`config.mk`:
```
export PLATFORM = asap7
export DESIGN_NAME = calc_ctrl
export DESIGN_NICKNAME = d
export VERILOG_FILES = /design/src/rtl/calc_pkg.sv /design/src/rtl/calc_divider.sv /design/src/rtl/calc_ctrl.sv
export SDC_FILE = /design/constraint.sdc
export NUM_CORES = 1
export LEC_CHECK = 0
export ABC_AREA = 1
export BUFFER_PORTS_ARGS = -buffer_cell BUFx2_ASAP7_75t_R
export CAP_MARGIN = 40
export CORE_ASPECT_RATIO = 1.2
export CORE_MARGIN = 1.2
export CORE_UTILIZATION = 35
export CORNER = BC
export CTS_CLUSTER_DIAMETER = 20
export DETAILED_ROUTE_END_ITERATION = 12
export SETUP_SLACK_MARGIN = 15.0
export SLEW_MARGIN = 15
export SYNTH_ARGS = -nofsm -noshare
export SYNTH_HDL_FRONTEND = slang
export SYNTH_SLANG_ARGS = --single-unit
export TNS_END_PERCENT = 5
```
`constraint.sdc`:
```
# times in ps, capacitances in fF
create_clock -name clk -period 500 [get_ports clk]
set_input_delay 75 -clock clk [delete_from_list [all_inputs] [get_ports clk]]
set_output_delay 75 -clock clk [all_outputs]
set_load 10 [all_outputs]
```
`src/rtl/calc_pkg.sv`:
```
// Shared state and opcode encodings for the calculator controller and LED driver.
package calc_pkg;

    typedef enum logic [2:0] {
        S_INPUT_A = 3'd0,
        S_INPUT_B = 3'd1,
        S_RESULT  = 3'd2,
        S_CALC    = 3'd3,
        S_ERROR   = 3'd4
    } state_t;

    typedef enum logic [1:0] {
        OP_ADD = 2'd0,
        OP_SUB = 2'd1,
        OP_MUL = 2'd2,
        OP_DIV = 2'd3
    } op_t;

endpackage

```
`src/rtl/calc_divider.sv`:
```
// Restoring divider, one quotient bit per cycle; done pulses W cycles after start.
// Instantiated by calc_ctrl only when CALC_DIV_EN is defined.
module calc_divider #(
    parameter int unsigned W = 8
) (
    input  logic         clk,
    input  logic         rst_n,
    input  logic         start,
    input  logic         abort,
    input  logic [W-1:0] dividend,
    input  logic [W-1:0] divisor,
    output logic         done,
    output logic [W-1:0] quotient
);

    localparam int unsigned CW = $clog2(W + 1);

    logic [W-1:0]  rem_q, quo_q, div_q;
    logic [W-1:0]  rem_n, quo_n;
    logic [W:0]    trial;
    logic [CW-1:0] cnt;

    // The final step is exposed combinationally so the result is usable on the W-th edge.
    always_comb begin
        trial = {rem_q, quo_q[W-1]};
        rem_n = trial[W-1:0];
        quo_n = {quo_q[W-2:0], 1'b0};
        if (trial >= {1'b0, div_q}) begin
            rem_n = trial[W-1:0] - div_q;
            quo_n = {quo_q[W-2:0], 1'b1};
        end
    end

    assign done     = (cnt == CW'(1));
    assign quotient = quo_n;

    always_ff @(posedge clk or negedge rst_n) begin
        if (!rst_n) begin
            rem_q <= '0;
            quo_q <= '0;
            div_q <= '0;
            cnt   <= '0;
        end else if (abort) begin
            cnt <= '0;
        end else if (start) begin
            rem_q <= '0;
            quo_q <= dividend;
            div_q <= divisor;
            cnt   <= CW'(W);
        end else if (cnt != '0) begin
            rem_q <= rem_n;
            quo_q <= quo_n;
            cnt   <= cnt - CW'(1);
        end
    end

endmodule

```
`src/rtl/calc_ctrl.sv`:
```
// Calculator sequencing FSM: operand capture, operator latch, arithmetic, result/error.
// Define CALC_DIV_EN to instantiate the divider; otherwise op 3 is an illegal operation.
module calc_ctrl
    import calc_pkg::*;
#(
    parameter int unsigned W = 8
) (
    input  logic         clk,
    input  logic         rst_n,
    input  logic [W-1:0] sw,
    input  logic [1:0]   op_sel,
    input  logic         btn_ok,
    input  logic         btn_clr,
    output logic [2:0]   current_state,
    output logic [W-1:0] data_saved,
    output logic         err,
    output logic         busy
);

    state_t         state;
    op_t            op;
    logic [W-1:0]   a, b;
    logic           ok_q, clr_q;
    logic           ok_p, clr_p;
    logic [W-1:0]   sum, diff;
    logic           carry;
    logic [2*W-1:0] prod;

    assign ok_p          = btn_ok & ~ok_q;
    assign clr_p         = btn_clr & ~clr_q;
    assign current_state = state;

    assign {carry, sum} = {1'b0, a} + {1'b0, b};
    assign diff         = a - b;
    assign prod         = {{W{1'b0}}, a} * {{W{1'b0}}, b};

`ifdef CALC_DIV_EN
    logic         div_start, div_done;
    logic [W-1:0] div_quotient;

    // Start on the same edge that enters S_CALC so the divide occupies exactly W cycles.
    assign div_start = (state == S_INPUT_B) && ok_p && !clr_p &&
                       (op_t'(op_sel) == OP_DIV) && (sw != '0);

    calc_divider #(.W(W)) u_divider (
        .clk      (clk),
        .rst_n    (rst_n),
        .start    (div_start),
        .abort    (clr_p),
        .dividend (a),
        .divisor  (sw),
        .done     (div_done),
        .quotient (div_quotient)
    );
`endif

    always_ff @(posedge clk or negedge rst_n) begin
        if (!rst_n) begin
            state      <= S_INPUT_A;
            op         <= OP_ADD;
            a          <= '0;
            b          <= '0;
            data_saved <= '0;
            err        <= 1'b0;
            busy       <= 1'b0;
            ok_q       <= 1'b1;
            clr_q      <= 1'b1;
        end else begin
            ok_q  <= btn_ok;
            clr_q <= btn_clr;
            if (clr_p) begin
                state      <= S_INPUT_A;
                data_saved <= '0;
                err        <= 1'b0;
                busy       <= 1'b0;
            end else begin
                case (state)
                    S_INPUT_A: if (ok_p) begin
                        a          <= sw;
                        data_saved <= sw;
                        state      <= S_INPUT_B;
                    end
                    S_INPUT_B: if (ok_p) begin
                        b     <= sw;
                        op    <= op_t'(op_sel);
                        state <= S_CALC;
                        busy  <= 1'b1;
                    end
                    S_CALC: begin
                        case (op)
                            OP_ADD: begin
                                data_saved <= sum;
                                err        <= carry;
                                state      <= S_RESULT;
                                busy       <= 1'b0;
                            end
                            OP_SUB: begin
                                data_saved <= diff;
                                err        <= (a < b);
                                state      <= S_RESULT;
                                busy       <= 1'b0;
                            end
                            OP_MUL: begin
                                data_saved <= prod[W-1:0];
                                err        <= |prod[2*W-1:W];
                                state      <= S_RESULT;
                                busy       <= 1'b0;
                            end
                            OP_DIV: begin
`ifdef CALC_DIV_EN
                                if (b == '0) begin
                                    err   <= 1'b1;
                                    state <= S_ERROR;
                                    busy  <= 1'b0;
                                end else if (div_done) begin
                                    data_saved <= div_quotient;
                                    err        <= 1'b0;
                                    state      <= S_RESULT;
                                    busy       <= 1'b0;
                                end
`else
                                err   <= 1'b1;
                                state <= S_ERROR;
                                busy  <= 1'b0;
`endif
                            end
                            default: ;
                        endcase
                    end
                    S_RESULT: if (ok_p) begin
                        a     <= data_saved;
                        err   <= 1'b0;
                        state <= S_INPUT_B;
                    end
                    S_ERROR: if (ok_p) begin
                        data_saved <= '0;
                        err        <= 1'b0;
                        state      <= S_INPUT_A;
                    end
                    default: begin
                        state <= S_INPUT_A;
                        busy  <= 1'b0;
                    end
                endcase
            end
        end
    end

endmodule

```
After elaboration in Yosys (flattened, before gate mapping)
Cells that the tools add are included.
- logic and storage cells: 72
- register bits: 33
- multiply operators: 1
- equality and inequality tests: 16
- add/sub/neg operators: 2
- $lt $le $gt $ge: 1
- reductions and logical operators: 17
- mux-type cells: 21
- bitwise gates (word level): 5
- operators with widths (operator ; count):
    $pmux 8 s3 ; 2
    $mux 8 ; 4
    $mul 8x8->16 ; 1
    $pmux 8 s2 ; 1
    $mux 3 ; 4
    $pmux 3 s4 ; 1
    $add 8x8->9 ; 1
    $ne 3x3->1 const B ; 3
    $lt 8x8->1 ; 1
    $reduce_and 4->1 ; 2
    $reduce_or 8->1 ; 1
    $sub 8x8->8 ; 1
    $eq 3x2->1 const B ; 2
    $ne 3x1->1 const B ; 2
    $pmux 3 s2 ; 1
    $reduce_and 3->1 ; 2
    $reduce_or 3->1 ; 2
    $mux 1 ; 5
    $ne 5x5->1 const B ; 1
    $eq 2x2->1 const B ; 2
    $ne 2x2->1 const B ; 2
    $pmux 1 s4 ; 1
    $reduce_and 2->1 ; 2
    $reduce_bool 4->1 ; 1
    14 further kinds ; 18

Longest topological paths before layout
Gate-level depths: netlist (run 1).
- word-level depth: 5
- depth in mapped cells: 20
- depth with buffers taken out: 19

Least setup slack after synthesis (run 1)
No wires, ideal clock.
- path kind: register -> register
- from: register b[3]
- to: register err
- cell stages (with the launch flop): 21
- arrival: 433.5 ps
- setup slack: 51.3 ps
- required time: 484.8 ps
- cells stage by stage: DFFASRHQNx1 BUFx2 INVx1 NAND2x1 FAx1 FAx1 INVx1 FAx1 INVx1 FAx1 NOR2x1 INVx1 NAND2x1 NOR2x1 AOI21x1 XOR2x2 NAND3x1 NOR2x1 NAND3x1 AOI21x1 OAI21x1
- longest elaborated chain between the ends: 5
- elaborated cells on any way between the ends: 7
- those cells by class: add/sub: 1; mul: 1; order compare: 1; mux: 3; reduce/logical: 1
- ends and longest elaborated chain (item ; line ; source):
    from (decl) ; calc_ctrl.sv:22 ; logic [W-1:0] a, b;
    from (signal assigned) ; calc_ctrl.sv:84 ; b <= sw;
    $mul 8x8->16 ; calc_ctrl.sv:35 ; assign prod = {{W{1'b0}}, a} * {{W{1'b0}}, b};
    $reduce_or 8->1 ; calc_ctrl.sv:105 ; err <= |prod[2*W-1:W];
    $pmux 1 s4 * ; calc_ctrl.sv:90 ; case (op)
    $pmux 1 s2 * ; calc_ctrl.sv:77 ; case (state)
    $mux 1 * ; calc_ctrl.sv:71 ; if (clr_p) begin
    to (signal assigned) ; calc_ctrl.sv:93 ; err <= carry;
    to (signal assigned) ; calc_ctrl.sv:99 ; err <= (a < b);
    to (signal assigned) ; calc_ctrl.sv:105 ;
    to (decl) ; calc_ctrl.sv:16 ; output logic err,
Every way passes the cells marked *; elsewhere a longest branch is shown, timed or not.
A chain may end at the register's enable or synchronous reset.

Worst setup path in the final report (run 1)
Same ends and word-level chain as after synthesis.

==> impl_metrics.json, run 1 <==
{
  "area_growth_pct": 11.62,
  "drt-pass1-iter-count": 4,
  "routed_via_density": 6.225,
  "ant_nets": 0,
  "grt-ovfl-total": 0,
  "holdBufCountCts": 0,
  "final.period_utilization_pct": 92.64,
  "grt_max_degree": 34,
  "outcome": "finished, final reports clean",
  "crit_required_ps": 528,
  "netlist_instances": 539,
  "final_cell_mix": "98 x INVx1, 79 x NOR2x1, 47 x NAND2x1",
  "fmax_mhz": 2159,
  "synth_compound_area_share_pct": 20.95,
  "die_x_um": 14.72,
  "numCtsBuffers": 5,
  "fillCellCount": 925,
  "slew_viol_final": 0,
  "crit-reg2reg-launch": "b[3]$_DFFE_PN0P_",
  "post-cts-setup-buffers": 0,
  "synth_flop_cell": "DFFASRHQNx1",
  "cts.path.max_buffers": 2,
  "syn-cell-area_um2": 63.74,
  "ctsHtreeMaxLevel": 2,
  "wl_mm": 1.290,
  "worstSetupPathType": "reg -> reg",
  "synth_xor_xnor_area_share_pct": 9.629,
  "diodes": 0,
  "globalRouteTotalUtil_pct": 6.461,
  "grt_pass1_vias": 4393,
  "rsz0062_at_grt": "false",
  "synth_comb_area_leader": "simple AND/OR/NAND/NOR gates",
  "crit_arrival_ps": 491,
  "drtIter0Drc": 63,
  "ys_ff_latch": 33,
  "rrSetupSlack_ps": 37,
  "ys.warnings.count": 1,
  "cts-root-buf": "BUFx4",
  "drive_gt1_share_pct": 24.75,
  "r2r_end": "err$_DFFE_PN0P_",
  "die_h_um": 17.18,
  "design_area_um2": 71.15,
  "worst_pin_slew_ps": 122.0,
  "finClkSkew_ps": 2.572,
  "synth_simple_gate_area_share_pct": 25.80,
  "endpoint_kind": "register",
  "cts_tree": "built",
  "numPortBuffers": 26,
  "place_area_um2": 69.53,
  "crit_end": "err$_DFFE_PN0P_",
  "whs_ps": 33.66,
  "hold_path.class": "in -> reg",
  "drc_errors": 0,
  "fp-row-count": 54,
  "cts.sinks": 33,
  "yosysUniqueCellTypes": 37,
  "setup_tns_ps": 0,
  "hpwl_mm": 1.120,
  "core-area_um2": 178.7,
  "die_area_um2": 252.9,
  "setup_violations": 0,
  "cts_resized": 0,
  "path_clk_slew_ps": 15,
  "dpl.cell_count": 700,
  "routedWlPerCell_um": 1.807,
  "crit_start": "b[3]$_DFFE_PN0P_",
  "instances_no_fill": 714,
  "relSlewSlack_pct": 61.88,
  "start_util_pct": 35.67,
  "start_kind": "register",
  "synthArstFlopShare_pct": 100.0,
  "cap_violations": 0,
  "nNetsFinal": 663,
  "finalWeightedCongestion": 0.5418,
  "route.vias.total": 4445,
  "min_period_ps": 463.2,
  "final_common_cell": "INVx1",
  "final-hold-violation-count": 0,
  "synth-seq-area-share_pct": 19.62,
  "worstPathMaxFanout": 6,
  "r2r_cells": 19,
  "grt_pass1_wl_mm": 2.130,
  "avgSynthCellArea_um2": 0.1183,
  "ios": 27,
  "synthAdderAreaFrac_pct": 13.45,
  "clk_latency_ps": 41
}
## area by class of cell
class,instances,area [um2],area share [%]
Tie cell,33,1.443,2.029
Tap cell,108,3.149,4.426
Multi-Input combinational cell,382,44.51,62.56
Inverter,102,4.564,6.414
Sequential cell,33,12.51,17.58
Clock buffer,6,0.7436,1.045
Timing Repair Buffer,50,4.228,5.943
## registers in the layout, indices dropped and copies added, names as in the netlist
register and count:
err 1, op 2, b 8, busy 1, a 8, ok_q 1
clr_q 1, data_saved 8, current_state 3
## per-stage QoR
stage,util (%),setup WS (ps)
6_report,39.81,36.78
5_1_grt,39.81,16.18
4_1_cts,39.32,24.83
3_5_place_dp,38.91,27.07
3_3_place_gp,38.91,36.03
2_1_floorplan,-,51.29
## routing by layer
layer	routed length [um]	GRT usage [%]	vias up
M1	-	-	1694
M2	457	13.22	2556
M3	736	15.12	171
M4	71	1.299	24
M5	25	1.259	0
M6	0	0	0
M7	0	0	-
## critical path, cell delays in order, from the launching register on
cell and delay, ps:
DFFASRHQNx1 44, INVx1 30, NAND2x1 25, FAx1 47, FAx1 38, INVx1 16
FAx1 31, INVx1 14, FAx1 49, NOR2x1 19, INVx1 12, NAND2x1 14
NOR2x1 13, AOI21x1 14, XOR2x2 24, NAND3x1 14, NOR2x1 11, NAND3x1 12
AOI21x1 10, OAI21x1 10
## cells in the mapped netlist, types with 5 or more instances
master       count  area, um2
AND2x2          23      2.012
AND3x1          18      1.575
AO21x1          42      3.674
AO22x1           9      1.181
AO32x1           5     0.5832
AOI21x1         17      1.983
BUFx2            9     0.6561
BUFx6f           5     0.7290
DFFASRHQNx1     33      12.51
FAx1            42      8.573
INVx1           98      4.287
NAND2x1         47      4.112
NOR2x1          79      6.911
OA21x2          17      1.735
OA22x2           6     0.8748
OAI21x1         11      1.283
OAI22x1          6     0.8748
XNOR2x2          7      1.123
XOR2x2          28      4.491
## kinds of logic after synthesis
| family | Yosys count |
|---|---|
| AO/OA/AOI/OAI | 121 |
| XOR/XNOR | 38 |
| adder cells (fa/ha/maj) | 42 |
| buffers and inverters | 123 |
| flip-flops | 33 |
| other | 1 |
| AND/OR/NAND/NOR | 181 |
## worst min-delay path by stage
stage / from / to / cells after the start
2_1_floorplan: data_saved[7]$_DFFE_PN0P_ / data_saved[7]$_DFFE_PN0P_ / 1
3_3_place_gp: data_saved[5]$_DFFE_PN0P_ / data_saved[5]$_DFFE_PN0P_ / 1
3_5_place_dp: data_saved[7]$_DFFE_PN0P_ / data_saved[7]$_DFFE_PN0P_ / 1
4_1_cts: btn_clr / clr_q$_DFF_PN1_ / 1
5_1_grt: btn_clr / clr_q$_DFF_PN1_ / 1
6_report: btn_clr / clr_q$_DFF_PN1_ / 1
Power of run 1 is left out: the tool's default activity adds up to more than one toggle a clock period on the data nets, which glitch-free logic cannot reach.
==> run 2, diff against run 1 <==
--- a/config.mk
+++ b/config.mk
@@ -14,6 +14,7 @@
 export CORNER = BC
 export CTS_CLUSTER_DIAMETER = 20
 export DETAILED_ROUTE_END_ITERATION = 12
+export PLACE_DENSITY_LB_ADDON = 0.12
 export SETUP_SLACK_MARGIN = 15.0
 export SLEW_MARGIN = 15
 export SYNTH_ARGS = -nofsm -noshare
==> impl_metrics.json, run 2 (synthesized netlist as in run 1, its figures left out) <==
{
  "grt_max_degree": 34,
  "worst_pin_slew_ps": 122.6,
  "outcome": "finished, final reports clean",
  "final_common_cell": "INVx1",
  "min_period_ps": 461.8,
  "cap_violations": 0,
  "final-hold-violation-count": 0,
  "die_x_um": 14.72,
  "rrSetupSlack_ps": 38,
  "die_h_um": 17.18,
  "holdBufCountCts": 0,
  "start_util_pct": 35.67,
  "route.vias.total": 4478,
  "globalRouteTotalUtil_pct": 6.805,
  "crit_start": "b[6]$_DFFE_PN0P_",
  "wl_m3_um": 789,
  "numCtsBuffers": 5,
  "finClkSkew_ps": 2.246,
  "finalWeightedCongestion": 0.5541,
  "drive_gt1_share_pct": 24.50,
  "wl_mm": 1.366,
  "r2r_cells": 19,
  "path_clk_slew_ps": 15,
  "crit_required_ps": 528,
  "diodes": 0,
  "holdPathStages": 1,
  "setup_violations": 0,
  "dr_wl_m4_um": 52,
  "setup_tns_ps": 0,
  "top_regs": "a x8, b x8, data_saved x8",
  "ios": 27,
  "min_from": "btn_clr",
  "routedWlPerCell_um": 1.919,
  "hpwl_mm": 1.190,
  "ant_nets": 0,
  "drc_errors": 0,
  "cts-root-buf": "BUFx4",
  "fmax_mhz": 2165,
  "fp-row-count": 54,
  "grt_pass1_wl_mm": 2.208,
  "cts_tree": "built",
  "relSlewSlack_pct": 61.68,
  "r2r_end": "err$_DFFE_PN0P_",
  "endpoint_kind": "register",
  "wl_m2_um": 504,
  "area_growth_pct": 11.05,
  "worstPathMaxFanout": 8,
  "routed_via_density": 6.289,
  "worstSetupPathType": "reg -> reg",
  "min_to": "clr_q$_DFF_PN1_",
  "nNetsFinal": 660,
  "crit-reg2reg-launch": "b[6]$_DFFE_PN0P_",
  "numPortBuffers": 26,
  "clk_latency_ps": 41,
  "die_area_um2": 252.9,
  "cts_resized": 0,
  "grt-ovfl-total": 0,
  "core-area_um2": 178.7,
  "drtIter0Drc": 70,
  "start_kind": "register",
  "cts.sinks": 33,
  "crit_arrival_ps": 490,
  "post-cts-setup-buffers": 0,
  "final.period_utilization_pct": 92.37,
  "slew_viol_final": 0,
  "rsz0062_at_grt": "false",
  "final_cell_mix": "98 x INVx1, 79 x NOR2x1, 47 x NAND2x1",
  "ctsHtreeMaxLevel": 2,
  "hold_path.class": "in -> reg",
  "cts.path.max_buffers": 2,
  "drt-pass1-iter-count": 3,
  "grt_pass1_vias": 4314
}
run 2: cell types whose count changed in the layout (fill, tap and decap cells not counted):
cell    delta
BUFx6f     -2
BUFx12     -1
BUFx2      +1
BUFx3      -1
BUFx8      +1
run 2: how the worst max path moves through the flow:
stage,cells past startpoint,slack [ps],endpoint
CTS,18,32,err$_DFFE_PN0P_
floorplan,20,51,err$_DFFE_PN0P_
detailed placement,18,34,err$_DFFE_PN0P_
global placement,18,35,err$_DFFE_PN0P_
global route,19,18,err$_DFFE_PN0P_
finish,19,38,err$_DFFE_PN0P_
run 2: layout make-up:
class                           instances  area [um2]
Sequential cell                        33       12.51
Multi-Input combinational cell        382       44.51
Timing Repair Buffer                   47       3.849
Fill cell                             985       107.9
Tie cell                               33       1.443
Clock buffer                            7      0.7582
Tap cell                              108       3.149
Inverter                              102       4.564
run 2: critical path, stage by stage (launching register included):
cell and delay, ps:
DFFASRHQNx1 73, NOR2x1 23, XOR2x2 29, AO32x1 23
FAx1 32, INVx1 16, FAx1 32, INVx1 15
FAx1 49, NOR2x1 20, INVx1 12, NAND2x1 14
NOR2x1 13, AOI21x1 14, XOR2x2 24, NAND3x1 13
NOR2x1 11, NAND3x1 12, AOI21x1 9, OAI21x1 10
run 2: metrics by stage:
stage / cell area [um2] / worst slack, ps / std cells / hold WS, ps / util [%]
finish: 70.79 / 38.17 / 712 / 33.41 / 39.61
global route: 70.79 / 18.46 / 712 / 30.89 / 39.61
CTS: 70.32 / 32.20 / 708 / 31.74 / 39.35
detailed placement: 69.56 / 34.31 / 701 / 43.49 / 38.92
global placement: 69.56 / 34.73 / 701 / 43.36 / 38.92
floorplan: 65.14 / 51.29 / 571 / 40.67 / -
run 2: metal layers:
metal	GRT usage, %	share of wire, %
M2	13.92	37
M3	16.27	58
M4	1.014	3.8
M5	1.195	1.4
M6	0	0
M7	0	0
Power of run 2 is left out for the same reason.
==> run 3, diff against run 2 <==
--- a/config.mk
+++ b/config.mk
@@ -8,9 +8,8 @@
 export ABC_AREA = 1
 export BUFFER_PORTS_ARGS = -buffer_cell BUFx2_ASAP7_75t_R
 export CAP_MARGIN = 40
-export CORE_ASPECT_RATIO = 1.2
 export CORE_MARGIN = 1.2
-export CORE_UTILIZATION = 35
+export CORE_UTILIZATION = 63
 export CORNER = BC
 export CTS_CLUSTER_DIAMETER = 20
 export DETAILED_ROUTE_END_ITERATION = 12
==> impl_metrics.json, run 3 (synthesized netlist as in run 1, its figures left out) <==
{
  "final_cell_mix": "98 x INVx1, 79 x NOR2x1, 47 x NAND2x1",
  "routedWlPerCell_um": 1.721,
  "die_x_um": 12.46,
  "outcome": "finished, final reports clean",
  "numCtsBuffers": 5,
  "finClkSkew_ps": 3.215,
  "worst_pin_slew_ps": 109.4,
  "cts-root-buf": "BUFx2",
  "ant_nets": 0,
  "numPortBuffers": 26,
  "path_clk_slew_ps": 26,
  "crit_path_cell_trace": "INVx1, NAND2x1, FAx1, FAx1, INVx1, FAx1, INVx1, FAx1, NOR2x1, INVx1, NAND2x1, NOR2x1, AOI21x1, XOR2x2, NAND3x1, NOR2x1, NAND3x1, AOI21x1, OAI21x1",
  "endpoint_kind": "register",
  "fp-row-count": 36,
  "cts.sinks": 33,
  "crit_arrival_ps": 484,
  "drc_errors": 0,
  "drt-pass1-iter-count": 4,
  "slew_viol_final": 0,
  "top_regs": "a x8, b x8, data_saved x8",
  "grt-ovfl-total": 0,
  "area_growth_pct": 10.20,
  "final-hold-violation-count": 0,
  "cts.path.max_buffers": 2,
  "route.vias.total": 4493,
  "max_stage_delay_ps": 49,
  "nNetsFinal": 664,
  "worst_path_max_delay_cell": "FAx1",
  "drive_gt1_share_pct": 25.12,
  "cap_violations": 0,
  "hold_path.class": "in -> reg",
  "grt_pass1_vias": 4279,
  "worstSetupPathType": "reg -> reg",
  "globalRouteTotalUtil_pct": 9.703,
  "rsz0062_at_grt": "false",
  "core-area_um2": 97.10,
  "ios": 27,
  "cp_num_buf_inv": 4,
  "start_util_pct": 65.65,
  "worstPathMaxFanout": 6,
  "min_period_ps": 459.5,
  "grt_pass1_wl_mm": 1.957,
  "die_area_um2": 155.2,
  "start_kind": "register",
  "setup_violations": 0,
  "setup_tns_ps": 0,
  "wl_mm": 1.172,
  "die_h_um": 12.46,
  "hpwl_um": 999.5,
  "grt_max_degree": 34,
  "finalWeightedCongestion": 0.6024,
  "ctsHtreeMaxLevel": 2,
  "diodes": 0,
  "final_common_cell": "INVx1",
  "relSlewSlack_pct": 65.81,
  "final.period_utilization_pct": 91.91,
  "critPathTopFamily": "adder cells",
  "crit_required_ps": 525,
  "fmax_mhz": 2176,
  "drtIter0Drc": 75,
  "cts_tree": "built",
  "routed_via_density": 6.598,
  "clk_latency_ps": 39
}
## run 3: cell types whose count changed in the layout (fill, tap and decap cells not counted)
cell    previous run  this run
BUFx3             19        23
BUFx12             0         2
BUFx4              5         0
BUFx8              1         0
BUFx2             27        31
INVx4              1         2
## run 3: area by class of cell
type                            count  area, um2
Multi-Input combinational cell    382      44.51
Fill cell                         534      26.86
Sequential cell                    33      12.51
Inverter                          102      4.564
Timing Repair Buffer               51      4.199
Tap cell                           72      2.100
Tie cell                           33      1.443
Clock buffer                        7     0.8311
Clock inverter                      1    0.08748
## run 3: through the flow
stage / instance area [um2] / hold WS (ps) / utilization (%) / setup WS, ps / instances
2_1_floorplan: 65.14 / 40.67 / - / 51.29 / 571
6_report: 70.25 / 33.38 / 72.34 / 40.47 / 681
3_3_place_gp: 68.34 / 42.40 / 70.38 / 43.12 / 663
3_5_place_dp: 68.34 / 42.88 / 70.38 / 33.26 / 663
4_1_cts: 69.26 / 33.10 / 71.32 / 28.80 / 671
5_1_grt: 70.25 / 30.88 / 72.34 / 16.67 / 681
## run 3: what timing repair did
item / CTS / global route
setup buffers: 0 / 10
setup endpoints to repair: 0 / 1
hold buffers: 0 / 0
resized for setup: 0 / 0
## run 3: final timing paths
| check | from | end | slack [ps] | depth (start not counted) |
|---|---|---|---|---|
| worst min-delay path | btn_clr | clr_q$_DFF_PN1_ | 33 | 1 |
| max in group asynchronous | rst_n | ok_q$_DFF_PN1_ | 404 | 1 |
| worst min register to register | data_saved[7]$_DFFE_PN0P_ | data_saved[7]$_DFFE_PN0P_ | 44 | 1 |
| worst max-delay path | b[3]$_DFFE_PN0P_ | err$_DFFE_PN0P_ | 40 | 19 |
| min in group asynchronous | rst_n | current_state[0]$_DFFE_PN0P_ | 52 | 1 |
| worst max register to register | b[3]$_DFFE_PN0P_ | err$_DFFE_PN0P_ | 40 | 19 |
## run 3: per-layer routing
layer,GRT usage (%),wire length [um]
M7,0,0
M2,22.25,393
M4,1.825,142
M3,21.20,618
M6,0,0
M5,1.612,17
## run 3: worst reg2reg max path: stages, from the launching register on
cell	delay, ps
DFFASRHQNx1	47
INVx1	28
NAND2x1	26
FAx1	45
FAx1	36
INVx1	16
FAx1	31
INVx1	15
FAx1	49
NOR2x1	20
INVx1	12
NAND2x1	14
NOR2x1	13
AOI21x1	13
XOR2x2	23
NAND3x1	13
NOR2x1	11
NAND3x1	13
AOI21x1	10
OAI21x1	10
Power of run 3 is left out for the same reason.
